<file path="config.mk">
export PLATFORM = ihp-sg13g2
export DESIGN_NAME = fp_addsub_pipe
export DESIGN_NICKNAME = d
export VERILOG_FILES = /design/src/rtl/fp_addsub_pipe.sv
export SDC_FILE = /design/constraint.sdc
export NUM_CORES = 1
export LEC_CHECK = 0
export BUFFER_PORTS_ARGS = -buffer_cell sg13g2_buf_2
export CORE_MARGIN = 20
export CORE_UTILIZATION = 26
export DETAILED_ROUTE_END_ITERATION = 16
export PLACE_DENSITY_LB_ADDON = 0.08
export SLEW_MARGIN = 10
export SYNTH_ARGS = -nofsm -noshare
export SYNTH_HDL_FRONTEND = slang
export SYNTH_SLANG_ARGS = --single-unit
</file>
<file path="constraint.sdc">
create_clock -name clk_pll -period 5.7 [get_ports clk_pll]
set_input_delay 0.285 -clock clk_pll [delete_from_list [all_inputs] [get_ports clk_pll]]
set_output_delay 0.285 -clock clk_pll [all_outputs]
set_load 0.01 [all_outputs]
</file>
<file path="src/rtl/fp_addsub_pipe.sv">
// fp_addsub_pipe: pipelined floating-point add/subtract with a global valid/ready stall and tag side-band.
// Build option FP_ADD_RNE_EN: round to nearest even via guard/round/sticky; undefined means truncation.
module fp_addsub_pipe #(
   parameter int EXP_W = 8,
   parameter int MAN_W = 18,
   parameter int TAG_W = 4
) (
   input  logic                   clk_pll,
   input  logic                   rst_n,
   input  logic                   in_valid,
   output logic                   in_ready,
   input  logic [EXP_W+MAN_W:0]   in_a,
   input  logic [EXP_W+MAN_W:0]   in_b,
   input  logic                   in_sub,
   input  logic [TAG_W-1:0]       in_tag,
   output logic                   out_valid,
   input  logic                   out_ready,
   output logic [EXP_W+MAN_W:0]   out_sum,
   output logic [TAG_W-1:0]       out_tag,
   output logic                   out_ovf,
   output logic                   out_unf
);

   localparam int W   = 1 + EXP_W + MAN_W;
`ifdef FP_ADD_RNE_EN
   localparam int GW  = 3;
`else
   localparam int GW  = 0;
`endif
   localparam int MW  = MAN_W + 1 + GW;
   localparam int XW  = EXP_W + 2;
   localparam int LZW = $clog2(MW + 1);

   localparam logic signed [XW-1:0] EXP_TOP = $signed({2'b00, {EXP_W{1'b1}}});
   localparam logic signed [XW-1:0] E_ONE   = $signed({{(XW-1){1'b0}}, 1'b1});
   localparam logic [EXP_W-1:0]     EXP_SAT = {{(EXP_W-1){1'b1}}, 1'b0};

   function automatic logic [LZW-1:0] lzc(input logic [MW-1:0] v);
      logic [LZW-1:0] n;
      logic           found;
      n     = {LZW{1'b0}};
      found = 1'b0;
      for (int i = MW - 1; i >= 0; i--) begin
         if (!found && !v[i]) begin
            n = n + {{(LZW-1){1'b0}}, 1'b1};
         end else begin
            n = n;
         end
         found = found | v[i];
      end
      return n;
   endfunction

   logic en_s;

   logic                 s0_valid_r;
   logic [W-1:0]         s0_a_r;
   logic [W-1:0]         s0_b_r;
   logic                 s0_sub_r;
   logic [TAG_W-1:0]     s0_tag_r;

   logic [EXP_W-1:0]     a_exp_s, b_exp_s, big_exp_s, small_exp_s, diff_s;
   logic [MW-1:0]        a_m_s, b_m_s, big_m_s, small_m_s, small_al_s;
   logic                 b_sign_s, big_sign_s, small_sign_s;
   logic [LZW-1:0]       shamt_s;
`ifdef FP_ADD_RNE_EN
   logic [2*MW-1:0]      wide_s;
`endif

   logic                 s1_valid_r;
   logic                 s1_sign_r;
   logic                 s1_eff_sub_r;
   logic [EXP_W-1:0]     s1_exp_r;
   logic [MW-1:0]        s1_big_m_r;
   logic [MW-1:0]        s1_small_m_r;
   logic [TAG_W-1:0]     s1_tag_r;

   logic [MW:0]          sum_s;

   logic                 s2_valid_r;
   logic                 s2_sign_r;
   logic [EXP_W-1:0]     s2_exp_r;
   logic [MW:0]          s2_sum_r;
   logic [TAG_W-1:0]     s2_tag_r;

   logic [LZW-1:0]       lz_s;
   logic [MW-1:0]        norm_m_s;
   logic signed [XW-1:0] norm_e_s;
   logic signed [XW-1:0] rnd_e_s;
   logic [MAN_W-1:0]     rnd_man_s;
`ifdef FP_ADD_RNE_EN
   logic                 round_up_s;
   logic [MAN_W+1:0]     rnd_m_s;
`endif
   logic [W-1:0]         res_sum_s;
   logic                 res_ovf_s;
   logic                 res_unf_s;

   assign en_s     = out_ready | ~out_valid;
   assign in_ready = en_s;

   // Input capture: operands land here on the accept edge, keeping alignment logic off the ports.
   always_ff @(posedge clk_pll) begin
      if (!rst_n) begin
         s0_valid_r <= 1'b0;
         s0_a_r     <= '0;
         s0_b_r     <= '0;
         s0_sub_r   <= 1'b0;
         s0_tag_r   <= '0;
      end else if (en_s) begin
         s0_valid_r <= in_valid;
         s0_a_r     <= in_a;
         s0_b_r     <= in_b;
         s0_sub_r   <= in_sub;
         s0_tag_r   <= in_tag;
      end
   end

   // Stage 1 logic: effective sign of B, magnitude ordering and alignment of the smaller mantissa.
   always_comb begin
      a_exp_s  = s0_a_r[MAN_W +: EXP_W];
      b_exp_s  = s0_b_r[MAN_W +: EXP_W];
      a_m_s    = (a_exp_s == {EXP_W{1'b0}}) ? {MW{1'b0}} : MW'({1'b1, s0_a_r[MAN_W-1:0]}) << GW;
      b_m_s    = (b_exp_s == {EXP_W{1'b0}}) ? {MW{1'b0}} : MW'({1'b1, s0_b_r[MAN_W-1:0]}) << GW;
      b_sign_s = s0_b_r[W-1] ^ s0_sub_r;
      if ({a_exp_s, a_m_s} >= {b_exp_s, b_m_s}) begin
         big_sign_s   = s0_a_r[W-1];
         small_sign_s = b_sign_s;
         big_exp_s    = a_exp_s;
         small_exp_s  = b_exp_s;
         big_m_s      = a_m_s;
         small_m_s    = b_m_s;
      end else begin
         big_sign_s   = b_sign_s;
         small_sign_s = s0_a_r[W-1];
         big_exp_s    = b_exp_s;
         small_exp_s  = a_exp_s;
         big_m_s      = b_m_s;
         small_m_s    = a_m_s;
      end
      diff_s = big_exp_s - small_exp_s;
      if (32'(diff_s) > 32'(MW)) begin
         shamt_s = LZW'(MW);
      end else begin
         shamt_s = LZW'(diff_s);
      end
`ifdef FP_ADD_RNE_EN
      // Everything shifted below the round bit collapses into the sticky bit.
      wide_s     = {small_m_s, {MW{1'b0}}} >> shamt_s;
      small_al_s = wide_s[2*MW-1:MW] | {{(MW-1){1'b0}}, |wide_s[MW-1:0]};
`else
      small_al_s = small_m_s >> shamt_s;
`endif
   end

   // Stage 1 register.
   always_ff @(posedge clk_pll) begin
      if (!rst_n) begin
         s1_valid_r   <= 1'b0;
         s1_sign_r    <= 1'b0;
         s1_eff_sub_r <= 1'b0;
         s1_exp_r     <= '0;
         s1_big_m_r   <= '0;
         s1_small_m_r <= '0;
         s1_tag_r     <= '0;
      end else if (en_s) begin
         s1_valid_r   <= s0_valid_r;
         s1_sign_r    <= big_sign_s;
         s1_eff_sub_r <= big_sign_s ^ small_sign_s;
         s1_exp_r     <= big_exp_s;
         s1_big_m_r   <= big_m_s;
         s1_small_m_r <= small_al_s;
         s1_tag_r     <= s0_tag_r;
      end
   end

   // Stage 2 logic: big operand never loses in a subtraction, so the difference is non-negative.
   always_comb begin
      if (s1_eff_sub_r) begin
         sum_s = {1'b0, s1_big_m_r} - {1'b0, s1_small_m_r};
      end else begin
         sum_s = {1'b0, s1_big_m_r} + {1'b0, s1_small_m_r};
      end
   end

   // Stage 2 register.
   always_ff @(posedge clk_pll) begin
      if (!rst_n) begin
         s2_valid_r <= 1'b0;
         s2_sign_r  <= 1'b0;
         s2_exp_r   <= '0;
         s2_sum_r   <= '0;
         s2_tag_r   <= '0;
      end else if (en_s) begin
         s2_valid_r <= s1_valid_r;
         s2_sign_r  <= s1_sign_r;
         s2_exp_r   <= s1_exp_r;
         s2_sum_r   <= sum_s;
         s2_tag_r   <= s1_tag_r;
      end
   end

   // Stage 3 logic: normalise, round, then saturate or flush.
   always_comb begin
      lz_s = lzc(s2_sum_r[MW-1:0]);
      if (s2_sum_r[MW]) begin
`ifdef FP_ADD_RNE_EN
         norm_m_s = {s2_sum_r[MW:2], s2_sum_r[1] | s2_sum_r[0]};
`else
         norm_m_s = s2_sum_r[MW:1];
`endif
         norm_e_s = $signed({2'b00, s2_exp_r}) + E_ONE;
      end else begin
         norm_m_s = s2_sum_r[MW-1:0] << lz_s;
         norm_e_s = $signed({2'b00, s2_exp_r}) - $signed({{(XW-LZW){1'b0}}, lz_s});
      end
`ifdef FP_ADD_RNE_EN
      round_up_s = norm_m_s[GW-1] & (norm_m_s[GW-2] | norm_m_s[GW-3] | norm_m_s[GW]);
      rnd_m_s    = {1'b0, norm_m_s[MW-1:GW]} + {{(MAN_W+1){1'b0}}, round_up_s};
      if (rnd_m_s[MAN_W+1]) begin
         rnd_man_s = rnd_m_s[MAN_W:1];
         rnd_e_s   = norm_e_s + E_ONE;
      end else begin
         rnd_man_s = rnd_m_s[MAN_W-1:0];
         rnd_e_s   = norm_e_s;
      end
`else
      rnd_man_s = norm_m_s[MAN_W-1:0];
      rnd_e_s   = norm_e_s;
`endif
      res_sum_s = '0;
      res_ovf_s = 1'b0;
      res_unf_s = 1'b0;
      // A clear hidden bit after normalisation only happens for an all-zero sum.
      if (!norm_m_s[MW-1]) begin
         res_sum_s = '0;
      end else if (rnd_e_s >= EXP_TOP) begin
         res_sum_s = {s2_sign_r, EXP_SAT, {MAN_W{1'b1}}};
         res_ovf_s = 1'b1;
      end else if (rnd_e_s < E_ONE) begin
         res_unf_s = 1'b1;
      end else begin
         res_sum_s = {s2_sign_r, rnd_e_s[EXP_W-1:0], rnd_man_s};
      end
   end

   // Output register: bubbles leave zeroed payload behind.
   always_ff @(posedge clk_pll) begin
      if (!rst_n) begin
         out_valid <= 1'b0;
         out_sum   <= '0;
         out_tag   <= '0;
         out_ovf   <= 1'b0;
         out_unf   <= 1'b0;
      end else if (en_s) begin
         out_valid <= s2_valid_r;
         out_sum   <= s2_valid_r ? res_sum_s : {W{1'b0}};
         out_tag   <= s2_valid_r ? s2_tag_r : {TAG_W{1'b0}};
         out_ovf   <= s2_valid_r & res_ovf_s;
         out_unf   <= s2_valid_r & res_unf_s;
      end
   end

endmodule

</file>
<file path="ihp-sg13g2_excerpts/config.mk">
# Excerpt of ihp-sg13g2/config.mk
# The design's config.mk overrides what is set with ?=.
export DONT_USE_CELLS += \
sg13g2_lgcp_1 \
sg13g2_sighold \
sg13g2_slgcp_1 \
sg13g2_dfrbp_2
export MIN_ROUTING_LAYER    ?= Metal2
export MAX_ROUTING_LAYER    ?= Metal5
</file>
<file path="ihp-sg13g2_excerpts/tech.lef">
# Excerpt of ihp-sg13g2/lef/sg13g2_tech.lef
LAYER Metal1
  TYPE ROUTING ;
  DIRECTION HORIZONTAL ;
  PITCH 0.42 ;
  WIDTH 0.16 ;
END Metal1
LAYER Metal2
  TYPE ROUTING ;
  DIRECTION VERTICAL ;
  PITCH 0.48 ;
  WIDTH 0.20 ;
END Metal2
LAYER Metal3
  TYPE ROUTING ;
  DIRECTION HORIZONTAL ;
  PITCH 0.42 ;
  WIDTH 0.20 ;
END Metal3
LAYER Metal4
  TYPE ROUTING ;
  DIRECTION VERTICAL ;
  PITCH 0.48 ;
  WIDTH 0.20 ;
END Metal4
LAYER Metal5
  TYPE ROUTING ;
  DIRECTION HORIZONTAL ;
  PITCH 0.42 ;
  WIDTH 0.20 ;
END Metal5
# Excerpt of ihp-sg13g2/lef/sg13g2_stdcell.lef
SITE CoreSite
  CLASS CORE ;
  SIZE 0.48 BY 3.78 ;
END CoreSite
</file>
<file path="ihp-sg13g2_excerpts/setRC.tcl">
# Excerpt of ihp-sg13g2/setRC.tcl
# kohm/um and pF/um, for estimates until the routed wires are extracted.
set_layer_rc -layer Metal2 -resistance 2.53519E-03 -capacitance 1.69121E-04
set_layer_rc -layer Metal3 -resistance 1.54329E-03 -capacitance 1.82832E-04
set_layer_rc -layer Metal4 -resistance 6.31424E-04 -capacitance 1.66454E-04
set_layer_rc -layer Metal5 -resistance 6.84051E-04 -capacitance 8.57431E-05
set_wire_rc -signal -resistance 2.07259E-03 -capacitance 1.73072E-04
set_wire_rc -clock -resistance 2.48603E-03 -capacitance 1.44812E-04
</file>
<file path="ihp-sg13g2_excerpts/cells.lib">
/* Excerpt of the cell library that the flow read, with its values unchanged. It holds, for a
   selection of cell families, the type with the most total area after synthesis. It also covers
   part of the worst setup path after layout. Some of that path's arcs have their delay table, in
   full. Where several tables fit an arc's edges, the slowest sets its delay; tables that set no
   delay on this path are left out. The other tables are samples, cut to their first index points.
   Other cells, attributes and tables are omitted. */
/* ihp-sg13g2/lib/sg13g2_stdcell_typ_1p20V_25C.lib */
library (sg13g2_stdcell_typ_1p20V_25C) {
  delay_model : table_lookup;
  capacitive_load_unit (1,pf);
  leakage_power_unit : "1pW";
  time_unit : "1ns";
  voltage_unit : "1V";
  nom_temperature : 25;
  nom_voltage : 1.2;
  operating_conditions (sg13g2_stdcell_typ_1p20V_25C) {
    process : 1;
    temperature : 25;
    voltage : 1.2;
  }
  power_lut_template (POWER_7x7ds1) {
    variable_1 : input_transition_time;
    variable_2 : total_output_net_capacitance;
  }
  lu_table_template (TIMING_DELAY_7x7ds1) {
    variable_1 : input_net_transition;
    variable_2 : total_output_net_capacitance;
  }
  power_lut_template (passive_POWER_7x1ds1) {
    variable_1 : input_transition_time;
  }
  cell (sg13g2_a21o_2) {
    area : 14.5152;
    pin (X) {
      direction : "output";
      function : "((A1*A2)+B1)";
      max_capacitance : 0.6;
      timing () {
        related_pin : "B1";
        timing_sense : positive_unate;
        timing_type : combinational;
        when : "(A1 * !A2)";
        cell_rise (TIMING_DELAY_7x7ds1) {
          index_1 ("0.0186, 0.0966, 0.174, 0.3294, 0.6408, 1.263, 2.5074");
          index_2 ("0.001, 0.0468, 0.078, 0.1296, 0.216, 0.36, 0.6");
          values ( \
            "0.0559497, 0.12724, 0.17081, 0.242175, 0.36196, 0.560816, 0.892593", \
            "0.0929691, 0.166065, 0.209562, 0.281141, 0.400751, 0.600104, 0.931839", \
            "0.116477, 0.192599, 0.236003, 0.307683, 0.427082, 0.626309, 0.957979", \
            "0.149992, 0.231848, 0.275204, 0.346753, 0.466108, 0.665143, 0.996747", \
            "0.194783, 0.289152, 0.332659, 0.402665, 0.522355, 0.72104, 1.05255", \
            "0.253014, 0.365763, 0.410453, 0.481273, 0.60012, 0.798802, 1.12994", \
            "0.320833, 0.45917, 0.509828, 0.582856, 0.70126, 0.899813, 1.23009" \
          );
        }
      }
    }
    pin (A1) {
      direction : "input";
      capacitance : 0.00289873;
    }
    pin (A2) {
      direction : "input";
      capacitance : 0.00289238;
    }
    pin (B1) {
      direction : "input";
      capacitance : 0.00274853;
    }
  }
  cell (sg13g2_a21oi_1) {
    area : 9.072;
    cell_leakage_power : 114.477;
    pin (Y) {
      direction : "output";
      function : "!((A1*A2)+B1)";
      max_capacitance : 0.3;
      internal_power () {
        related_pin : "B1";
        rise_power (POWER_7x7ds1) {
          index_1 ("0.0186, 0.0966");
          index_2 ("0.001, 0.0234");
          values ( \
            "0.00220478, 0.00264468", \
            "0.00214634, 0.00240001" \
          );
        }
      }
    }
    pin (A1) {
      direction : "input";
      capacitance : 0.00301392;
    }
    pin (A2) {
      direction : "input";
      capacitance : 0.00304949;
    }
    pin (B1) {
      direction : "input";
      capacitance : 0.00287829;
    }
  }
  cell (sg13g2_dfrbpq_1) {
    area : 48.9888;
    cell_leakage_power : 510.516;
    pin (Q) {
      direction : "output";
      function : "IQ";
      max_capacitance : 0.3;
      timing () {
        related_pin : "CLK";
        timing_sense : non_unate;
        timing_type : rising_edge;
        cell_fall (TIMING_DELAY_7x7ds1) {
          index_1 ("0.0186, 0.0966, 0.174, 0.3294, 0.6408, 1.263, 2.5074");
          index_2 ("0.001, 0.0234, 0.039, 0.0648, 0.108, 0.18, 0.3");
          values ( \
            "0.154285, 0.209118, 0.243731, 0.300859, 0.396453, 0.555453, 0.820278", \
            "0.191894, 0.246853, 0.281603, 0.338701, 0.434144, 0.593605, 0.857955", \
            "0.217177, 0.272107, 0.306819, 0.363899, 0.459339, 0.618299, 0.883161", \
            "0.253708, 0.308658, 0.343414, 0.400468, 0.495945, 0.654813, 0.919667", \
            "0.304544, 0.359502, 0.394272, 0.451322, 0.546755, 0.705678, 0.97054", \
            "0.373717, 0.428682, 0.463415, 0.520528, 0.615938, 0.774976, 1.03977", \
            "0.460282, 0.51517, 0.549932, 0.607023, 0.702482, 0.861511, 1.12629" \
          );
        }
      }
    }
    pin (CLK) {
      direction : "input";
      capacitance : 0.00276968;
      internal_power () {
        rise_power (passive_POWER_7x1ds1) {
          index_1 ("0.0186, 0.0966");
          values ( \
            "0.0110468, 0.0106605" \
          );
        }
      }
    }
    pin (D) {
      direction : "input";
      capacitance : 0.00141962;
    }
    pin (RESET_B) {
      direction : "input";
      capacitance : 0.00508666;
    }
    ff (IQ,IQN) {
      clear : "RESET_B'";
      clocked_on : "CLK";
      next_state : "D";
    }
  }
  cell (sg13g2_mux2_1) {
    area : 18.144;
    cell_leakage_power : 246.339;
    pin (X) {
      direction : "output";
      function : "(!S*A0)+(S*A1)";
      max_capacitance : 0.3;
    }
    pin (A0) {
      direction : "input";
      capacitance : 0.00278055;
    }
    pin (A1) {
      direction : "input";
      capacitance : 0.00288461;
    }
    pin (S) {
      direction : "input";
      capacitance : 0.00505031;
    }
  }
  cell (sg13g2_nand2_1) {
    area : 7.2576;
    cell_leakage_power : 81.2456;
    pin (Y) {
      direction : "output";
      function : "!(A*B)";
      max_capacitance : 0.3;
    }
    pin (A) {
      direction : "input";
      capacitance : 0.00288593;
    }
    pin (B) {
      direction : "input";
      capacitance : 0.00297812;
    }
  }
  cell (sg13g2_nor2_1) {
    area : 7.2576;
    cell_leakage_power : 82.9235;
    pin (Y) {
      direction : "output";
      function : "!(A+B)";
      max_capacitance : 0.3;
    }
    pin (A) {
      direction : "input";
      capacitance : 0.00304068;
    }
    pin (B) {
      direction : "input";
      capacitance : 0.00291906;
    }
  }
}
</file>
Use of the excerpt's cells after synthesis
- cells by type (library cell ; number ; area (µm²)):
    dfrbpq_1 ; 181 ; 8867.0
    a21oi_1 ; 226 ; 2050.3
    nand2_1 ; 282 ; 2046.6
    mux2_1 ; 80 ; 1451.5
    nor2_1 ; 190 ; 1378.9
    a21o_2 ; 2 ; 29.0
    other types (35) ; 914 ; 9765.1
    total ; 1875 ; 25588.4

Cell delays on the worst setup path of the routed design
Extracted parasitics: loads include the wires, and delays are computed at the effective capacitance, not at the whole load.
- kind: register to register
- clock arrival at the launching flip-flop: 0.3086 ns
- arc by arc (library cell ; pins ; edges ; input wire delay (ns) ; input slew (ns) ; fanout ; load capacitance (pF) ; cell delay (ns)):
    dfrbpq_1 ; CLK to Q ; rise to fall ; 0.0000 ; 0.0205 ; 8 ; 0.0329 ; 0.2307
    or4_1 ; B to X ; fall to fall ; 0.0005 ; 0.1061 ; 8 ; 0.0400 ; 0.3408
    buf_1 ; A to X ; fall to fall ; 0.0007 ; 0.1504 ; 7 ; 0.0423 ; 0.1980
    o21ai_1 ; A2 to Y ; fall to rise ; 0.0022 ; 0.1368 ; 4 ; 0.0160 ; 0.2130
    a22oi_1 ; A2 to Y ; rise to fall ; 0.0001 ; 0.1949 ; 1 ; 0.0046 ; 0.1218
    or4_1 ; D to X ; fall to fall ; 0.0000 ; 0.0721 ; 1 ; 0.0055 ; 0.1757
    a221oi_1 ; B1 to Y ; fall to rise ; 0.0001 ; 0.0485 ; 1 ; 0.0082 ; 0.1702
    a21o_2 ; B1 to X ; rise to rise ; 0.0001 ; 0.1654 ; 2 ; 0.0115 ; 0.1312
    a21oi_2 ; A2 to Y ; rise to fall ; 0.0001 ; 0.0450 ; 6 ; 0.0227 ; 0.0976
    buf_1 ; A to X ; fall to fall ; 0.0002 ; 0.0873 ; 6 ; 0.0289 ; 0.1500
    o21ai_1 ; A1 to Y ; fall to rise ; 0.0005 ; 0.0958 ; 2 ; 0.0075 ; 0.1419
    nand4_1 ; A to Y ; rise to fall ; 0.0001 ; 0.1153 ; 4 ; 0.0241 ; 0.2825
    a221oi_1 ; B1 to Y ; fall to rise ; 0.0006 ; 0.2884 ; 6 ; 0.0407 ; 0.5439
    nand2_2 ; B to Y ; rise to fall ; 0.0006 ; 0.5583 ; 6 ; 0.0378 ; 0.2714
    buf_1 ; A to X ; fall to fall ; 0.0005 ; 0.2087 ; 6 ; 0.0322 ; 0.1898
    buf_1 ; A to X ; fall to fall ; 0.0002 ; 0.1068 ; 6 ; 0.0380 ; 0.1773
    mux4_1 ; S1 to X ; fall to rise ; 0.0005 ; 0.1231 ; 2 ; 0.0078 ; 0.1600
    nand2b_1 ; B to Y ; rise to fall ; 0.0000 ; 0.0555 ; 1 ; 0.0037 ; 0.0608
    a21o_1 ; A1 to X ; fall to fall ; 0.0000 ; 0.0387 ; 1 ; 0.0063 ; 0.1149
    a221oi_1 ; B2 to Y ; fall to rise ; 0.0001 ; 0.0388 ; 1 ; 0.0026 ; 0.1294
- data arrival time: 4.2168 ns
- data required time: 5.8656 ns
- setup slack: 1.6488 ns

==> impl_table.tex <==
\begin{tabular}{lr}
\hline
Metric & Value \\
\hline
\multicolumn{2}{l}{\textbf{Power and ir drop}} \\
\quad Power Dens Cells & 196 nW/um\^{}2 \\
\quad Switching share of power & between 20\% and 30\% \\
\quad LEAKAGE & $\sim$4.4 uW \\
\quad Maximum resistive drop on vdd & roughly 3900 uV \\
\quad Seq pwr share & about a third \\
\quad Share of total power in the clock network & between 30\% and 40\% \\
\quad Total net switching power & 1690 uW \\
\quad Internal power & about 3900 uW \\
\quad Comb pwr share & between 30\% and 40\% \\
\multicolumn{2}{l}{\textbf{Critical path}} \\
\quad Reg2reg end & s1\_small\_m\_r[2] \\
\quad Crit start category & flop \\
\quad Startpoint-to-endpoint class of the critical path & reg2reg \\
\quad Launch point of the worst reg-to-reg path & s0\_a\_r[19] \\
\quad CP max stage delay & 540 ps \\
\quad Cell-by-cell trace of the critical path & or4\_1 > buf\_1 > o21ai\_1 > a22oi\_1 > or4\_1 > a221oi\_1 > a21o\_2 > a21oi\_2 > buf\_1 > o21ai\_1 > nand4\_1 > a221oi\_1 > nand2\_2 > buf\_1 > buf\_1 > mux4\_1 > nand2b\_1 > a21o\_1 > a221oi\_1 \\
\quad Critical Path RT & 5870 ps \\
\quad Arrival @ worst endpoint & 4220 ps \\
\quad Maximum fanout along the worst path & 8 \\
\quad Crit path launch & s0\_a\_r[19] \\
\quad Capturing element type of the critical path & flop \\
\quad Slowest-stage cell, CP & sg13g2\_a221oi\_1 \\
\quad End point of the critical path & s1\_small\_m\_r[2] \\
\quad Largest delay share family, worst path & compound AO/OA/AOI/OAI gates \\
\quad Stages on worst setup path & 19 \\
\quad Buffers \& Inverters on Critical Path & 4 \\
\quad Flop2flop setup slack & 1650 ps \\
\quad Most repeated library cell on the critical path & sg13g2\_buf\_1 \\
\quad Worst-case reg-to-reg path depth & 19 \\
\multicolumn{2}{l}{\textbf{Clock network}} \\
\quad Post-CTS setup-driven buffer insertion count & 0 \\
\quad \# clock sinks & $\sim$180 \\
\quad Total of hold buffers inserted after clock tree synthesis & 0 \\
\quad Clock buffers created by TritonCTS & a little under 50 \\
\quad Clock latency of the later-clocked register in the worst-skew pair & a little over 300 ps \\
\quad CTS tree & built \\
\quad Worst-path clk slew & approximately 20 ps \\
\quad Post-cts resize count & 0 \\
\quad Buffer levels on the longest clock path & 3 \\
\quad Htree depth & 5 \\
\quad Root Buffer & sg13g2\_buf\_16 \\
\multicolumn{2}{l}{\textbf{Final layout}} \\
\quad Antenna fix cells & 0 \\
\quad Area grow syn2layout & 12.6\% \\
\quad Share of layout cells above drive strength 1 & roughly 8.4\% \\
\quad Top library cells by usage in the layout, fill and taps aside & 282 x sg13g2\_nand2\_1, 226 x sg13g2\_a21oi\_1, 190 x sg13g2\_nor2\_1 \\
\quad Net count, final & between 2k and 2.5k \\
\quad Most common cell after layout, fill and taps aside & sg13g2\_nand2\_1 \\
\multicolumn{2}{l}{\textbf{Floorplan}} \\
\quad Placement Rows & 82 \\
\quad N\_taps & 0 \\
\quad Core area & between 90000 and 100000 sq um \\
\quad Horiz. Die Dim & between 300 and 400 microns \\
\quad Number of primary I/O pins & slightly below 100 \\
\quad Floorplan die area & 125000 sq um \\
\quad Effective utilization at floorplan & about a quarter \\
\quad Die Height & 354 microns \\
\multicolumn{2}{l}{\textbf{Route}} \\
\quad Final wirelength & between 60000 and 70000 microns \\
\quad Post-detailed-route DRC marker count & 0 \\
\quad Initial DRC Count & 593 \\
\quad Average vias per placed instance & just over 6 \\
\quad Total via count in the routed design & between 10k and 15k \\
\quad Wire length per cell after detailed routing & $\sim$30 microns \\
\quad 1st-pass router iterations & 4 \\
\quad Antenna-violating nets left & 0 \\
\multicolumn{2}{l}{\textbf{Place}} \\
\quad Dpl hpwl & approximately 52000 microns \\
\quad Quantity of I/O buffers inserted on ports & just under 100 \\
\quad Dpl ws & 1690 ps \\
\quad Placer's final routability congestion estimate & just over 0.5 \\
\multicolumn{2}{l}{\textbf{Synth}} \\
\quad Top cell type's share of synthesized area & between 30\% and 40\% \\
\quad Count of yosys warnings during synthesis & 1 \\
\quad Synth unique cells & between 40 and 50 \\
\quad Cell type with the largest total area after synthesis & sg13g2\_dfrbpq\_1 \\
\quad Syn Area/Cell & 13.6 sq um \\
\quad Dominant cells by area after synthesis & sg13g2\_dfrbpq\_1 35\%, sg13g2\_a21oi\_1 8.0\%, sg13g2\_nand2\_1 8.0\% \\
\quad Register bit total from synthesis & about 180 \\
\quad Total standard cell area after synthesis & roughly 26000 sq um \\
\quad Sequential-to-total area share from yosys stat & between 30 and 40\% \\
\quad Cell count after synthesis & about 1.9k \\
\multicolumn{2}{l}{\textbf{Timing}} \\
\quad Setup Total Neg Slack & 0 ps \\
\quad Achievable clock frequency & approximately 250 MHz \\
\quad Remaining max-slew budget at the tightest pin & between 70 and 80\% \\
\quad Minimum clock period & approximately 4100 ps \\
\quad Pins over their fanout limit & 1 \\
\quad Slew at the pin closest to its max-slew limit & 664 ps \\
\quad Worst-case hold slack & about 150 ps \\
\quad Final setup violation count & 0 \\
\quad Clk\_skew & 16.3 ps \\
\quad Crit path setup slack, layout & around 1600 ps \\
\quad Setup repair after global routing missed its margin & false \\
\quad Final period util & a little over 70\% \\
\quad Number of hold violations in the final report & 0 \\
\quad Fin. max-slew vios & 0 \\
\multicolumn{2}{l}{\textbf{Global route}} \\
\quad Pin count of the biggest net entering global routing & 17 \\
\quad Vias in the first global route & $\sim$14k \\
\quad Global-route usage over all layers & around 6.7\% \\
\quad Overall overflow remaining after global route & 0 \\
\quad Antenna violations before repair & 1 \\
\quad Wire length of the first global-routing pass & 97000 microns \\
\multicolumn{2}{l}{\textbf{Status}} \\
\quad Status & finished, violations left \\
\quad Violated checks & fanout limit \\
\multicolumn{2}{l}{\textbf{Worst hold path}} \\
\quad Startpoint of the lowest-slack hold path & in\_b[12] \\
\quad Class of the tightest hold or removal check & in2reg \\
\multicolumn{2}{l}{\textbf{Run}} \\
\quad Max-Cap Viols & 0 \\
\hline
\end{tabular}
==> cell usage after synthesis <==
cell and count:
sg13g2_nand2b_2 3, sg13g2_and2_1 22, sg13g2_and3_1 7, sg13g2_nor2b_2 2, sg13g2_nand2b_1 41, sg13g2_o21ai_1 118
sg13g2_a21o_2 2, sg13g2_a21o_1 16, sg13g2_nand2_1 282, sg13g2_nand3b_1 11, sg13g2_xnor2_1 60, sg13g2_a21oi_2 5
sg13g2_nand3_1 42, sg13g2_a22oi_1 49, sg13g2_or4_1 14, sg13g2_xor2_1 10, sg13g2_nor2b_1 24, sg13g2_tiehi 1
sg13g2_inv_8 1, sg13g2_mux2_1 80, sg13g2_buf_16 3, sg13g2_nor2_1 190, sg13g2_mux4_1 12, sg13g2_dfrbpq_1 181
sg13g2_a21oi_1 226, sg13g2_buf_4 31, sg13g2_nor2_2 5, sg13g2_nor3_2 3, sg13g2_or2_1 20, sg13g2_and4_1 6
sg13g2_inv_1 50, sg13g2_nand4_1 20, sg13g2_nor3_1 53, sg13g2_buf_8 10, sg13g2_nor4_2 7, sg13g2_buf_1 164
sg13g2_a221oi_1 37, sg13g2_nand2_2 3, sg13g2_nor4_1 19, sg13g2_or3_1 7, sg13g2_buf_2 38
==> per-layer routing <==
layer | routed length, microns | vias to the layer above | global-route usage [%]
Metal3 | 29700 | 177 | 11.4
Metal5 | 0 | - | 0
Metal1 | - | 6838 | -
Metal2 | 32400 | 5866 | 15.7
Metal4 | 1150 | 0 | 0.0369
==> layout make-up <==
cell class / count / area (sq um)
fill: 6711 / 68300
clock inverter: 11 / 59.9
tie: 181 / 1310
inverter: 51 / 290
clock buffer: 49 / 2220
sequential: 181 / 8870
multi-input combinational: 1396 / 14100
timing repair buffer: 250 / 1990
==> flip-flops by register name, summed over array words and instances, names as in the netlist <==
name,count
out_sum,27
s2_tag_r,4
s1_eff_sub_r,1
s0_tag_r,4
out_ovf,1
s2_sign_r,1
s0_b_r,27
out_unf,1
s1_valid_r,1
s0_a_r,27
out_valid,1
s0_sub_r,1
out_tag,4
s1_sign_r,1
s1_big_m_r,19
s0_valid_r,1
s2_exp_r,8
s1_tag_r,4
s1_exp_r,8
s1_small_m_r,19
s2_valid_r,1
s2_sum_r,20
==> worst min-delay path by stage <==
stage	endpoint	slack, ps	cells past startpoint
6_report	s0_b_r[12]	150	3
5_1_grt	s0_b_r[17]	100	3
2_1_floorplan	s0_tag_r[0]	270	2
3_5_place_dp	s1_tag_r[1]	290	2
4_1_cts	s0_b_r[14]	90	3
3_3_place_gp	s0_tag_r[3]	280	2
==> power groups by stage <==
stage	clock, uW	combinational, uW	sequential (uW)
after detailed placement	0	1900	2000
after floorplan	0	1630	1900
after global placement	0	1900	2000
after CTS	1790	1910	1990
after global routing	1860	2130	2010
final	1760	1900	1990
==> cell families (layout without fill, tap and decap cells) <==
kind of cell | count (synthesis) | in the layout | synth area share [%]
AO/OA/AOI/OAI | 453 | 453 | 17.6
XOR/XNOR | 70 | 70 | 3.97
buffers and inverters | 297 | 361 | 10.3
flip-flops | 181 | 181 | 34.7
multiplexers | 92 | 92 | 7.46
other | 1 | 181 | 0.0284
AND/OR/NAND/NOR | 781 | 781 | 26.0
==> per-stage QoR <==
step | cells | cell area [sq um] | total power (uW) | utilization [%]
global placement | 2059 | 26500 | 3900 | 27.3
global route | 2119 | 28800 | 5990 | 29.7
floorplan | 2055 | 26900 | 3530 | -
detailed placement | 2059 | 26500 | 3900 | 27.3
CTS | 2119 | 28800 | 5690 | 29.7
finish | 2119 | 28800 | 5640 | 29.7
==> worst register-to-register path: stages (launching register included) <==
cell	delay (ps)
sg13g2_dfrbpq_1	230
sg13g2_or4_1	340
sg13g2_buf_1	200
sg13g2_o21ai_1	220
sg13g2_a22oi_1	120
sg13g2_or4_1	180
sg13g2_a221oi_1	170
sg13g2_a21o_2	130
sg13g2_a21oi_2	100
sg13g2_buf_1	150
sg13g2_o21ai_1	140
sg13g2_nand4_1	280
sg13g2_a221oi_1	540
sg13g2_nand2_2	270
sg13g2_buf_1	190
sg13g2_buf_1	180
sg13g2_mux4_1	160
sg13g2_nand2b_1	60
sg13g2_a21o_1	110
sg13g2_a221oi_1	130
(Power assumes the default switching activity.)
